File: src/rtl/csr_pkg.sv
// Shared definitions for the CSR file and trap sequencer: CSR addresses,
// mstatus bit positions, decoder bundle fields, RMW op codes and FSM states.
package csr_pkg;

  localparam logic [11:0] CSR_MSTATUS  = 12'h300;
  localparam logic [11:0] CSR_MTVEC    = 12'h305;
  localparam logic [11:0] CSR_MSCRATCH = 12'h340;
  localparam logic [11:0] CSR_MEPC     = 12'h341;
  localparam logic [11:0] CSR_MCAUSE   = 12'h342;
  localparam logic [11:0] CSR_SEPC     = 12'h141;

  localparam int MSTATUS_SIE  = 1;
  localparam int MSTATUS_MIE  = 3;
  localparam int MSTATUS_SPIE = 5;
  localparam int MSTATUS_MPIE = 7;

  // Only SIE, MIE, SPIE and MPIE are backed by storage
  localparam logic [63:0] MSTATUS_WMASK = 64'h0000_0000_0000_00AA;

  localparam int SIGN_WE   = 5;
  localparam int SIGN_MRET = 4;
  localparam int SIGN_SRET = 3;
  localparam int SIGN_ZIMM = 2;

  typedef enum logic [1:0] {
    OP_WRITE = 2'b00,
    OP_SET   = 2'b01,
    OP_CLEAR = 2'b10,
    OP_RSVD  = 2'b11
  } csr_op_e;

  typedef enum logic [1:0] {
    ST_IDLE,
    ST_TRAP_SAVE,
    ST_TRAP_JUMP,
    ST_RET
  } trap_state_e;

endpackage

File: src/rtl/csr_alu.sv
// Combinational CSR read-modify-write: produces the new CSR value from the
// old value, the operand and the write/set/clear op.
module csr_alu
  import csr_pkg::*;
#(
  parameter int XLEN = 64
) (
  input  logic [XLEN-1:0] old_i,
  input  logic [XLEN-1:0] operand_i,
  input  csr_op_e         op_i,
  output logic [XLEN-1:0] new_o
);

  always_comb begin
    new_o = old_i;
    unique case (op_i)
      OP_WRITE: new_o = operand_i;
      OP_SET:   new_o = old_i | operand_i;
      OP_CLEAR: new_o = old_i & ~operand_i;
      // Reserved encoding leaves the register untouched
      default:  new_o = old_i;
    endcase
  end

endmodule

File: src/rtl/csr_trap_ctrl.sv
// Machine/supervisor CSR file with exception entry and mret/sret sequencing;
// drives PC redirects and the pipeline stall.
module csr_trap_ctrl
  import csr_pkg::*;
#(
  parameter logic [63:0] RESET_MTVEC = 64'h0,
  parameter int          XLEN        = 64
) (
  input  logic            clk,
  input  logic            rst,
  input  logic            valid_i,
  input  logic [5:0]      sign_i,
  input  logic [11:0]     csr_addr_i,
  input  logic [XLEN-1:0] rs1_data_i,
  input  logic [XLEN-1:0] zimm_i,
  input  logic [XLEN-1:0] pc_i,
  input  logic            except_i,
  input  logic [XLEN-1:0] cause_i,
  output logic [XLEN-1:0] csr_rdata_o,
  output logic            illegal_o,
  output logic            busy_o,
  output logic            redirect_o,
  output logic [XLEN-1:0] redirect_pc_o
);

  localparam logic [XLEN-1:0] ALIGN_MASK = ~XLEN'(3);

  trap_state_e     state_q, state_d;
  logic            ret_mret_q, ret_mret_d;
  logic [XLEN-1:0] mstatus_q, mstatus_d;
  logic [XLEN-1:0] mtvec_q, mtvec_d;
  logic [XLEN-1:0] mscratch_q, mscratch_d;
  logic [XLEN-1:0] mepc_q, mepc_d;
  logic [XLEN-1:0] mcause_q, mcause_d;
  logic [XLEN-1:0] sepc_q, sepc_d;

  logic            idle;
  logic            is_ret;
  logic            csr_hit;
  logic            rmw_en;
  logic [XLEN-1:0] old_val;
  logic [XLEN-1:0] operand;
  logic [XLEN-1:0] new_val;

  assign idle    = (state_q == ST_IDLE);
  assign is_ret  = sign_i[SIGN_MRET] | sign_i[SIGN_SRET];
  assign operand = sign_i[SIGN_ZIMM] ? zimm_i : rs1_data_i;

  always_comb begin
    old_val = '0;
    csr_hit = 1'b1;
    unique case (csr_addr_i)
      CSR_MSTATUS:  old_val = mstatus_q;
      CSR_MTVEC:    old_val = mtvec_q;
      CSR_MSCRATCH: old_val = mscratch_q;
      CSR_MEPC:     old_val = mepc_q;
      CSR_MCAUSE:   old_val = mcause_q;
      CSR_SEPC:     old_val = sepc_q;
      default:      csr_hit = 1'b0;
    endcase
  end

  csr_alu #(
    .XLEN (XLEN)
  ) u_alu (
    .old_i     (old_val),
    .operand_i (operand),
    .op_i      (csr_op_e'(sign_i[1:0])),
    .new_o     (new_val)
  );

  // An exception in the same cycle suppresses the CSR op; returns take priority over writes
  assign rmw_en = idle & valid_i & sign_i[SIGN_WE] & ~except_i & ~is_ret & csr_hit;

  assign illegal_o   = ~rst & idle & valid_i & sign_i[SIGN_WE] & ~except_i & ~is_ret & ~csr_hit;
  assign csr_rdata_o = (~rst & idle & valid_i & ~except_i & csr_hit) ? old_val : '0;

  always_comb begin
    state_d       = state_q;
    ret_mret_d    = ret_mret_q;
    mstatus_d     = mstatus_q;
    mtvec_d       = mtvec_q;
    mscratch_d    = mscratch_q;
    mepc_d        = mepc_q;
    mcause_d      = mcause_q;
    sepc_d        = sepc_q;
    busy_o        = 1'b0;
    redirect_o    = 1'b0;
    redirect_pc_o = '0;

    unique case (state_q)
      ST_IDLE: begin
        if (except_i) begin
          state_d = ST_TRAP_SAVE;
        end else if (valid_i && is_ret) begin
          state_d    = ST_RET;
          ret_mret_d = sign_i[SIGN_MRET];
        end else if (rmw_en) begin
          unique case (csr_addr_i)
            CSR_MSTATUS:  mstatus_d  = new_val & MSTATUS_WMASK;
            CSR_MTVEC:    mtvec_d    = new_val;
            CSR_MSCRATCH: mscratch_d = new_val;
            CSR_MEPC:     mepc_d     = new_val;
            CSR_MCAUSE:   mcause_d   = new_val;
            CSR_SEPC:     sepc_d     = new_val;
            default:      ;
          endcase
        end
      end

      ST_TRAP_SAVE: begin
        busy_o   = 1'b1;
        mepc_d   = pc_i & ALIGN_MASK;
        mcause_d = cause_i;
        state_d  = ST_TRAP_JUMP;
      end

      ST_TRAP_JUMP: begin
        busy_o                  = 1'b1;
        redirect_o              = 1'b1;
        redirect_pc_o           = mtvec_q & ALIGN_MASK;
        mstatus_d[MSTATUS_MPIE] = mstatus_q[MSTATUS_MIE];
        mstatus_d[MSTATUS_MIE]  = 1'b0;
        state_d                 = ST_IDLE;
      end

      ST_RET: begin
        busy_o     = 1'b1;
        redirect_o = 1'b1;
        if (ret_mret_q) begin
          redirect_pc_o           = mepc_q;
          mstatus_d[MSTATUS_MIE]  = mstatus_q[MSTATUS_MPIE];
          mstatus_d[MSTATUS_MPIE] = 1'b1;
        end else begin
          redirect_pc_o           = sepc_q;
          mstatus_d[MSTATUS_SIE]  = mstatus_q[MSTATUS_SPIE];
          mstatus_d[MSTATUS_SPIE] = 1'b1;
        end
        state_d = ST_IDLE;
      end

      default: state_d = ST_IDLE;
    endcase
  end

  always_ff @(posedge clk or posedge rst) begin
    if (rst) begin
      state_q    <= ST_IDLE;
      ret_mret_q <= 1'b0;
      mstatus_q  <= '0;
      mtvec_q    <= RESET_MTVEC[XLEN-1:0];
      mscratch_q <= '0;
      mepc_q     <= '0;
      mcause_q   <= '0;
      sepc_q     <= '0;
    end else begin
      state_q    <= state_d;
      ret_mret_q <= ret_mret_d;
      mstatus_q  <= mstatus_d;
      mtvec_q    <= mtvec_d;
      mscratch_q <= mscratch_d;
      mepc_q     <= mepc_d;
      mcause_q   <= mcause_d;
      sepc_q     <= sepc_d;
    end
  end

endmodule

File: config.mk
export PLATFORM = asap7
export DESIGN_NAME = csr_trap_ctrl
export DESIGN_NICKNAME = d
export VERILOG_FILES = /design/src/rtl/csr_pkg.sv /design/src/rtl/csr_alu.sv /design/src/rtl/csr_trap_ctrl.sv
export SDC_FILE = /design/constraint.sdc
export NUM_CORES = 1
export LEC_CHECK = 0
export ABC_AREA = 1
export BUFFER_PORTS_ARGS = -buffer_cell BUFx2_ASAP7_75t_R
export CORE_AREA = 2 2 33.4 33.6
export CORNER = BC
export CTS_BUF_LIST = BUFx4_ASAP7_75t_R
export DETAILED_ROUTE_END_ITERATION = 12
export DIE_AREA = 0 0 35.4 35.6
export SYNTH_ARGS = -nofsm -noshare
export SYNTH_HDL_FRONTEND = slang
export SYNTH_SLANG_ARGS = --single-unit
File: constraint.sdc
# times in ps, capacitances in fF
create_clock -name clk -period 1550 [get_ports clk]
set_clock_uncertainty 5 [all_clocks]
set_input_delay 155 -clock clk [delete_from_list [all_inputs] [get_ports clk]]
set_output_delay 155 -clock clk [all_outputs]
set_load 1 [all_outputs]
# Yosys cells after proc, flatten, opt, wreduce, memory -nomap -nowiden

Cells that the tools add are included.

Multiplexer cells: 34
Reductions and logical operators: 17
Eq/ne operators: 20
Bitwise operators: 22

Operators by type and width:

| operator                                              | count |
|---|---|
| 2-to-1 mux 64 bit                                     | 11 |
| case mux 64 bit (2 select lines)                      | 3 |
| case mux 64 bit (6 select lines)                      | 1 |
| case mux 64 bit (3 select lines)                      | 1 |
| AND 64 bit                                            | 1 |
| inverter 64 bit                                       | 1 |
| OR 64 bit                                             | 1 |
| == test 12 x 10 -> 1 bit, second input constant       | 5 |
| 2-to-1 mux 8 bit                                      | 4 |
| AND reduction 5 bit                                   | 5 |
| AND 1 bit                                             | 13 |
| == test 12 x 9 -> 1 bit, second input constant        | 1 |
| AND reduction 6 bit                                   | 2 |
| inequality test 2 x 1 -> 1 bit, second input constant | 4 |
| inequality test 2 bit, second input constant          | 4 |
| 2-to-1 mux 1 bit                                      | 7 |
| == test 2 bit, second input constant                  | 3 |
| case mux 1 bit (3 select lines)                       | 2 |
| case mux 2 bit (3 select lines)                       | 1 |
| OR reduction 6 bit                                    | 1 |
| inverter 1 bit                                        | 5 |
| == test 2 x 1 -> 1 bit, second input constant         | 2 |
| logical NOT 2 bit                                     | 2 |
| 2-to-1 mux 2 bit                                      | 2 |
| 9 further kinds                                       | 11 |

Output and inout port bits: 131
Flip-flop bits (word level): 327
Input bits: 278

# Logic depth before layout (Yosys ltp)

Gate-level depths: netlist (run 1).

Depth in word-level cells: 10
Gate-level depth with buffers: 13
Depth with buffers taken out: 11

# Cells and area by module

Synthesis (run 1) repeated with hierarchy kept, for this count alone.

Cells, all modules: 2795
Area total of the unflattened synthesis: 362.882 um^2

Modules (own cells, without submodules):

| module        | cells an instance | instances | area an instance (um^2) |
|---|---|---|---|
| csr_trap_ctrl | 2454              | 1         | 332.570 |
| csr_alu       | 341               | 1         | 30.312 |

# Worst setup path after synthesis (run 1)

Ideal clock, no wire load.

Path type: input port to output port
Start point: input port rst
End point: output port csr_rdata_o[10]
Arrival: 1001.1 ps
Slack: 388.9 ps
Path buffers: 1
Stages: 6
Data required time: 1390.0 ps
Cell sequence: INVx1 > AND3x1 > AND2x2 > INVx1 > BUFx2 > AOI21x1

Longest elaborated chain between the ends: 6

Ends and longest elaborated chain:

| item                   | RTL line            | text |
|---|---|---|
| from (decl)            | csr_trap_ctrl.sv:10 | `input logic rst,` |
| inverter 1 bit         | csr_trap_ctrl.sv:76 | `assign csr_rdata_o = (~rst & idle & valid_i & ~except_i & csr_hit) ? old_val : '0;` |
| AND 1 bit (4 in a row) | csr_trap_ctrl.sv:76 |  |
| 2-to-1 mux 64 bit      | csr_trap_ctrl.sv:76 |  |
| to (decl)              | csr_trap_ctrl.sv:19 | `output logic [XLEN-1:0] csr_rdata_o,` |

Every way passes these cells.

# Worst setup path after layout (run 1)

Start point: input port csr_addr_i[1]
End point: output port csr_rdata_o[38]

Longest elaborated chain between the ends: 5
Elaborated cells between the ends (all ways): 11

Ends and longest elaborated chain:

| item                                                                       | RTL line            | text |
|---|---|---|
| from (decl)                                                                | csr_trap_ctrl.sv:13 | `input logic [11:0] csr_addr_i,` |
| == test 12 x 9 -> 1 bit / == test 12 x 10 -> 1 bit (equally long branches) | csr_trap_ctrl.sv:52 | `unique case (csr_addr_i)` |
| OR reduction 6 bit (no source line)                                        | -                   |  |
| 2-to-1 mux 1 bit                                                           | csr_trap_ctrl.sv:52 |  |
| AND 1 bit                                                                  | csr_trap_ctrl.sv:76 |  |
| 2-to-1 mux 64 bit (*)                                                      | csr_trap_ctrl.sv:76 |  |

Every way passes the cells marked *; elsewhere a longest branch is shown, timed or not.

==> impl_metrics.json, run 1 <==
{
  "avgSynthCellArea_um2": 0.123,
  "wl_per_cell_um": 3.16,
  "grt_pass1_wl_um": 17900,
  "setup_viol_count_final": 0,
  "place_inst": 3924,
  "cts_sinks": 327,
  "viasPerCell": 7.71,
  "p_int_mw": 0.718,
  "finalCriticalPeriod_ps": 867,
  "rsz0062_at_grt": "no",
  "portBuffers": 406,
  "dominantRegCellSynth": "DFFASRHQNx1",
  "cts_setup_buffers": 0,
  "clockRootBuffer": "BUFx4",
  "status": "completed",
  "grt_usage": 0.117,
  "p_sw_mw": 0.661,
  "wl_m3_um": 5990,
  "gr-total-overflow": 0,
  "gp_congestion": 0.565,
  "final_cells": 4030,
  "drc_errors": 0,
  "synth_top_area_cell": "DFFASRHQNx1",
  "core_um2": 981,
  "wl_m4_um": 1540,
  "die_h_um": 35.6,
  "worstReg2RegStart": "state_q[1]",
  "num_vias": 31100,
  "grt_max_degree": 134,
  "critPathLaunch": "csr_addr_i[1]",
  "slowest_delay_ps": 139,
  "initial_core_util": 0.388,
  "rrSetupSlack_ps": 1035,
  "cp-start-kind": "input pin",
  "critPathKind": "in -> out",
  "wl_um": 12700,
  "p_leak_nw": 217,
  "diodes": 0,
  "crit_required_ps": 1390,
  "worstPathCellList": "BUFx2 > INVx1 > NAND2x1 > NOR2x2 > NAND2x2 > AND2x2 > NAND2x1 > AND2x2 > INVx2 > BUFx3 > NOR2x1 > BUFx2",
  "crit_path_end_kind": "output pin",
  "slew_headroom": 0.0809,
  "period_share": 0.560,
  "clock_latency_ps": 81,
  "power_frac_comb": 0.511,
  "worstPathArrival_ps": 707,
  "endpoint": "csr_rdata_o[38]",
  "synthCells": 3094,
  "cts-resized-gates": 0,
  "ys_top_cells_by_area": "DFFASRHQNx1 (33%), AOI21x1 (11%), NOR2x1 (9.5%)",
  "synth-seq-cells": 327,
  "synthTopCellsByCount": "INVx1 (452), NOR2x1 (415), NAND2x1 (403)",
  "holdWs_ps": 42.9,
  "cp_max_fo": 35,
  "hold_start": "mcause_q[42]",
  "finalSetupTns_ps": 0,
  "io_pins": 409,
  "hold_violations": 0,
  "yosysMostFrequentCell": "INVx1",
  "ir_drop_mv": 2.58,
  "nets": 3974,
  "max_cap_viol_count": 0,
  "max_freq_ghz": 1.15,
  "cts_buffer_depth": 3,
  "firstDrtPassIters": 4,
  "wirelength_m2_um": 4830,
  "syn_area_um2": 380,
  "worstMarginPinSlew_ps": 294,
  "power_density_nw_per_um2": 3200,
  "cts_tree": "done",
  "hold_path_class": "reg -> reg",
  "die-area_um2": 1260,
  "clock_power_share": 0.194,
  "ys_seq_area_frac": 0.326,
  "cts_max_level": 2,
  "die_x_um": 35.4,
  "drt_iter0_drc": 591,
  "cts_made_buffers": 60,
  "synthArstFlopShare": 1.00,
  "clk_pin_slew_worst_paths_ps": 14,
  "slowest_stage": "NAND2x2",
  "ctsHoldBuffers": 0,
  "ff2ff_path_depth": 8,
  "finalMaxSlewViolations": 0,
  "yosysUniqueCellTypes": 28,
  "drive_above_1_share": 0.176,
  "grt_pass1_vias": 26700,
  "netlist.area_leader.share": 0.326,
  "area.growth.synth_to_final_pct": 13.2,
  "r2r-end": "mepc_q[41]",
  "p_sw_frac": 0.479,
  "yosysWarnings": 1,
  "pwr-share-seq": 0.295,
  "detail-route-antenna-nets": 0,
  "rows": 116,
  "hpwl_um": 8100
}
[routing by layer]
metal,GRT usage,part of all wire
M7,0,0
M6,0,0
M5,0.0223,0.030
M4,0.0407,0.12
M3,0.233,0.47
M2,0.275,0.38
[final cells by class]
class	instances	area, um^2
fillers	5459	550
multi-input cells	2080	220
flip-flops and latches	327	124
repair buffers	446	34.1
inverters	454	20.0
tie cells	327	14.3
clock buffers	89	9.08
well taps	291	8.49
clock inverters	16	0.933
[placed cells by master (no fill, tap or decap)]
master       Yosys  routed
AND5x1           1       1
AO21x2           0       1
AOI22x1         36      36
NAND2x2          3       9
AND4x1           1       1
BUFx6f           0      10
TIEHIx1          1     327
BUFx4            6      89
NOR3x1          32      32
INVx1          452     445
BUFx16f          0       1
NOR2x1         415     410
AO21x1         126     125
OA21x2          71      71
OAI22x1         17      17
AOI21x1        354     354
BUFx3           29      30
INVx2            2      21
BUFx2          197     404
NAND3x2          1       1
AND2x2           9       9
NOR2x2           2       7
AO32x1          62      62
NAND3x1        131     131
BUFx10           0       1
DFFASRHQNx1    327     327
AOI221x1         1       1
NAND2x1        403     397
OA211x2          1       1
OAI21x1        283     283
AO221x1          1       1
AND3x1         130     130
INVx3            0       4
[worst max-delay path, delay by kind of cell]
family,cells,cell delay (ps)
simple gates,7,308
buf+inv,5,175
[worst min-delay path by stage]
stage | depth (start not counted) | to
2_1_floorplan | 3 | mcause_q[3]
4_1_cts | 3 | mcause_q[42]
5_1_grt | 2 | mscratch_q[32]
6_report | 3 | mcause_q[42]
3_5_place_dp | 3 | mcause_q[42]
3_3_place_gp | 3 | mcause_q[49]
[metrics by stage]
stage               setup slack (ps)  power, mW   util  area (um^2)
global route                     676       1.43  0.439          431
floorplan                        389      0.994      -          395
detailed placement               699       1.11  0.428          420
CTS                              699       1.38  0.439          430
global placement                 703       1.11  0.428          420
finish                           683       1.38  0.439          431
[logic make-up (layout without fill, tap and decap cells)]
group	after synthesis	after routing	share of synthesized area
and+or+nand+nor	1128	1128	0.292
AOI/OAI and AO/OA	952	952	0.284
buffers and inverters	686	1005	0.0983
DFF	327	327	0.326
other	1	327	0.000115
[power groups by stage]
| stage | logic, mW | clock network (mW) | registers (mW) |
|---|---|---|---|
| 5_1_grt | 0.738 | 0.282 | 0.410 |
| 2_1_floorplan | 0.580 | 0 | 0.414 |
| 4_1_cts | 0.702 | 0.268 | 0.407 |
| 6_report | 0.705 | 0.267 | 0.407 |
| 3_3_place_gp | 0.698 | 0 | 0.413 |
| 3_5_place_dp | 0.702 | 0 | 0.413 |
[sequential cells by signal, summed over array words and instances (netlist names)]
register and flops:
mcause_q 64, mepc_q 64, mscratch_q 64, mstatus_q 4, mtvec_q 64, ret_mret_q 1
sepc_q 64, state_q 2
Power figures use the tool's default switching activity.
==> run 2: changes to the inputs <==
==> constraint.sdc (replaced) <==
# times in ps, capacitances in fF
create_clock -name clk -period 900 [get_ports clk]
set_clock_uncertainty 5 [all_clocks]
set_input_delay 90 -clock clk [delete_from_list [all_inputs] [get_ports clk]]
set_output_delay 90 -clock clk [all_outputs]
set_load 1 [all_outputs]
==> impl_metrics.json, run 2 (synthesized netlist as in run 1, its figures left out) <==
{
  "status": "completed",
  "portBuffers": 406,
  "hold_path_class": "in -> async",
  "ir_drop_mv": 2.90,
  "cts_tree": "done",
  "clk_pin_slew_worst_paths_ps": 14,
  "finalSetupTns_ps": 0,
  "die-area_um2": 1260,
  "endpoint": "csr_rdata_o[35]",
  "hpwl_um": 8380,
  "period_share": 0.740,
  "ctsHoldBuffers": 0,
  "crit_required_ps": 805,
  "worstPathArrival_ps": 571,
  "nets": 3990,
  "critPathLaunch": "csr_addr_i[9]",
  "cts_setup_buffers": 0,
  "cp_max_fo": 35,
  "r2r-end": "mepc_q[24]",
  "gp_congestion": 0.572,
  "initial_core_util": 0.388,
  "drive_above_1_share": 0.180,
  "wl_per_cell_um": 3.10,
  "wl_m3_um": 5850,
  "cts_sinks": 327,
  "die_x_um": 35.4,
  "cts_max_level": 2,
  "io_pins": 409,
  "finalCriticalPeriod_ps": 666,
  "diodes": 0,
  "clock_latency_ps": 81,
  "wl_m4_um": 1650,
  "rsz0062_at_grt": "no",
  "cts_made_buffers": 61,
  "max_freq_ghz": 1.50,
  "slew_headroom": 0.124,
  "grt_pass1_wl_um": 17700,
  "final_cells": 4049,
  "power_density_nw_per_um2": 5540,
  "wirelength_m2_um": 4630,
  "grt_max_degree": 121,
  "clockRootBuffer": "BUFx4",
  "cp-start-kind": "input pin",
  "top_usage_layer": "M2",
  "setup_viol_count_final": 0,
  "grt_util_m2": 0.271,
  "num_vias": 30800,
  "worstReg2RegStart": "state_q[1]",
  "p_leak_nw": 219,
  "holdWs_ps": 9.39,
  "cts-resized-gates": 0,
  "drt_iter0_drc": 660,
  "critPathKind": "in -> out",
  "grt_use_m4": 0.0431,
  "area.growth.synth_to_final_pct": 13.6,
  "grtUsagem3": 0.227,
  "die_h_um": 35.6,
  "grt_pass1_vias": 26500,
  "finalMaxSlewViolations": 0,
  "viasPerCell": 7.61,
  "crit_path_end_kind": "output pin",
  "worstMarginPinSlew_ps": 280,
  "ff2ff_path_depth": 8,
  "drc_errors": 0,
  "grt_usage": 0.116,
  "hold_violations": 0,
  "firstDrtPassIters": 4,
  "cts_buffer_depth": 3,
  "finalPower_mw": 2.40,
  "detail-route-antenna-nets": 0,
  "rrSetupSlack_ps": 306,
  "rows": 116,
  "core_um2": 981,
  "final_common_cell": "INVx1",
  "most-common-layout-cells": "INVx1 (445), NOR2x1 (410), BUFx2 (404)",
  "max_cap_viol_count": 0,
  "place_inst": 3940,
  "gr-total-overflow": 0,
  "wl_um": 12500
}
[run 2: cell type report]
cell class	instances	area [um^2]
fillers	5411	549
multi-input cells	2080	220
flip-flops and latches	327	124
repair buffers	461	35.3
inverters	454	20.1
tie cells	327	14.3
clock buffers	88	8.98
well taps	291	8.49
clock inverters	21	1.25
[run 2: worst min-delay path by stage]
stage | endpoint | slack [ps] | cells after the start
2_1_floorplan | mcause_q[3] | 42 | 3
3_3_place_gp | mcause_q[1] | 43 | 3
3_5_place_dp | mcause_q[49] | 43 | 3
4_1_cts | mtvec_q[11] | 6 | 2
5_1_grt | mtvec_q[11] | 4 | 2
6_report | mtvec_q[11] | 9 | 2
[run 2: routing by layer]
layer / vias up / part of all wire
M1: 11000 / -
M7: - / 0
M6: 0 / 0
M4: 309 / 0.13
M3: 2224 / 0.47
M5: 0 / 0.033
M2: 17300 / 0.37
[run 2: critical path, cell delays in order]
cell     delay, ps
BUFx2           12
AND2x2          15
NAND2x1         19
NOR2x2          47
NAND2x2        119
AND2x2          38
NAND2x1          7
AND2x2          16
INVx2           63
BUFx6f          44
NOR2x1          21
BUFx2           20
[run 2: through the flow]
stage / setup slack, ps / cell area (um^2) / util
finish: 234 / 432 / 0.440
global route: 215 / 432 / 0.440
CTS: 237 / 432 / 0.440
detailed placement: 216 / 422 / 0.430
global placement: 219 / 422 / 0.430
floorplan: 236 / 395 / -
[run 2: report_power, final]
group | switching [mW] | total [mW] | leakage (nW) | internal (mW)
sequential | 0.0917 | 0.710 | 36.9 | 0.619
clock | 0.229 | 0.467 | 7.41 | 0.238
combinational | 0.827 | 1.22 | 175 | 0.391
==> run 3: changes to the inputs <==
==> constraint.sdc (replaced) <==
# times in ps, capacitances in fF
create_clock -name clk -period 550 [get_ports clk]
set_clock_uncertainty 5 [all_clocks]
set_input_delay 55 -clock clk [delete_from_list [all_inputs] [get_ports clk]]
set_output_delay 55 -clock clk [all_outputs]
set_load 1 [all_outputs]
==> impl_metrics.json, run 3 (synthesized netlist as in run 1, its figures left out) <==
{
  "firstDrtPassIters": 4,
  "diodes": 0,
  "cts-resized-gates": 0,
  "worstPathCellList": "BUFx6f > NOR2x2 > OA211x2 > BUFx2",
  "core_um2": 981,
  "initial_core_util": 0.388,
  "critPathKind": "reg -> out",
  "ir_drop_mv": 6.42,
  "grt_pass1_vias": 27800,
  "max_cap_viol_count": 0,
  "nets": 4208,
  "wl_per_cell_um": 2.97,
  "worstMarginPinSlew_ps": 298,
  "hold_path_class": "in -> reg",
  "cts_made_buffers": 61,
  "slowest_stage": "NOR2x2",
  "detail-route-antenna-nets": 0,
  "gr-total-overflow": 0,
  "cp-start-kind": "flip-flop",
  "wl_um": 12700,
  "cts_setup_buffers": 0,
  "cts_max_level": 2,
  "clock_power_share": 0.197,
  "finalCriticalPeriod_ps": 486,
  "rsz0062_at_grt": "no",
  "cts_buffer_depth": 3,
  "most-common-layout-cells": "BUFx2 (594), INVx1 (445), NOR2x1 (410)",
  "cp_max_fo": 69,
  "drc_errors": 0,
  "die_h_um": 35.6,
  "place_inst": 3968,
  "hpwl_um": 8570,
  "power_frac_comb": 0.511,
  "finalMaxSlewViolations": 0,
  "viasPerCell": 7.51,
  "final_cells": 4269,
  "crit_required_ps": 490,
  "power_density_nw_per_um2": 8840,
  "drive_above_1_share": 0.226,
  "ff2ff_path_depth": 8,
  "p_int_mw": 2.09,
  "ctsHoldBuffers": 177,
  "p_leak_nw": 232,
  "clockRootBuffer": "BUFx4",
  "final_common_cell": "BUFx2",
  "pwr-share-seq": 0.292,
  "clock_latency_ps": 81,
  "die_x_um": 35.4,
  "status": "completed",
  "cts_sinks": 327,
  "grt_max_degree": 102,
  "period_share": 0.883,
  "finalSetupTns_ps": 0,
  "rows": 116,
  "holdPathStages": 5,
  "portBuffers": 406,
  "gp_congestion": 0.572,
  "grt_usage": 0.117,
  "hold_violations": 0,
  "io_pins": 409,
  "die-area_um2": 1260,
  "cts_tree": "done",
  "num_vias": 32100,
  "slew_headroom": 0.0679,
  "worstPathArrival_ps": 426,
  "drt_iter0_drc": 654,
  "crit_path_end_kind": "output pin",
  "clk_pin_slew_worst_paths_ps": 14,
  "p_sw_mw": 1.89,
  "max_freq_ghz": 2.06,
  "grt_pass1_wl_um": 18100,
  "area.growth.synth_to_final_pct": 18.2,
  "setup_viol_count_final": 0,
  "p_sw_frac": 0.474,
  "slowest_delay_ps": 102
}
run 3: cell count changes in the layout (fill, tap and decap cells not counted), sizes merged:
cell | before | now
BUF | 549 | 773
INV | 475 | 471
run 3: path summary, 6_finish.rpt:
path	to	slack (ps)	start
max in group asynchronous	sepc_q[0]	301	rst
min	mcause_q[48]	6	cause_i[48]
min reg2reg	mcause_q[48]	43	mcause_q[48]
min in group asynchronous	mtvec_q[15]	18	rst
max	redirect_pc_o[0]	64	state_q[1]
max reg2reg	mstatus_q[1]	153	state_q[1]
run 3: metal layers:
layer	vias to the layer above	wire, um	GRT usage
M1	11400	-	-
M2	18000	4690	0.273
M3	2322	5980	0.234
M4	332	1640	0.0418
M5	2	383	0.0217
M6	0	0	0
M7	-	0	0
run 3: area by class of cell:
cell class              count  area [um^2]
flip-flops and latches    327          124
fillers                  5460          531
multi-input cells        2080          220
clock inverters            17         1.01
inverters                 454         20.1
clock buffers              94         9.59
well taps                 291         8.49
repair buffers            679         52.4
tie cells                 327         14.3
run 3: critical path: cells and delay by family (launching register included):
kind            cells  cell delay, ps
simple gates        1             102
flops               1              97
compound gates      1              73
buf+inv             2              50
run 3: power groups by stage:
stage	sequential (mW)	combinational, mW	clock, mW
floorplan	1.15	1.63	0
global placement	1.17	1.98	0
detailed placement	1.17	1.99	0
CTS	1.16	2.02	0.784
global route	1.17	2.13	0.821
finish	1.16	2.03	0.783
run 3: stage by stage:
stage                     hold slack (ps)  setup slack (ps)  instance area (um^2)  total power [mW]   util
after global placement               42.6              87.9                   425              3.15  0.433
after global routing                0.113              50.1                   450              4.12  0.458
after floorplan                      41.6              79.5                   395              2.79      -
after detailed placement             43.3              94.0                   425              3.16  0.433
after CTS                          0.0868              55.8                   449              3.96  0.457
final                                6.05              64.2                   450              3.97  0.458
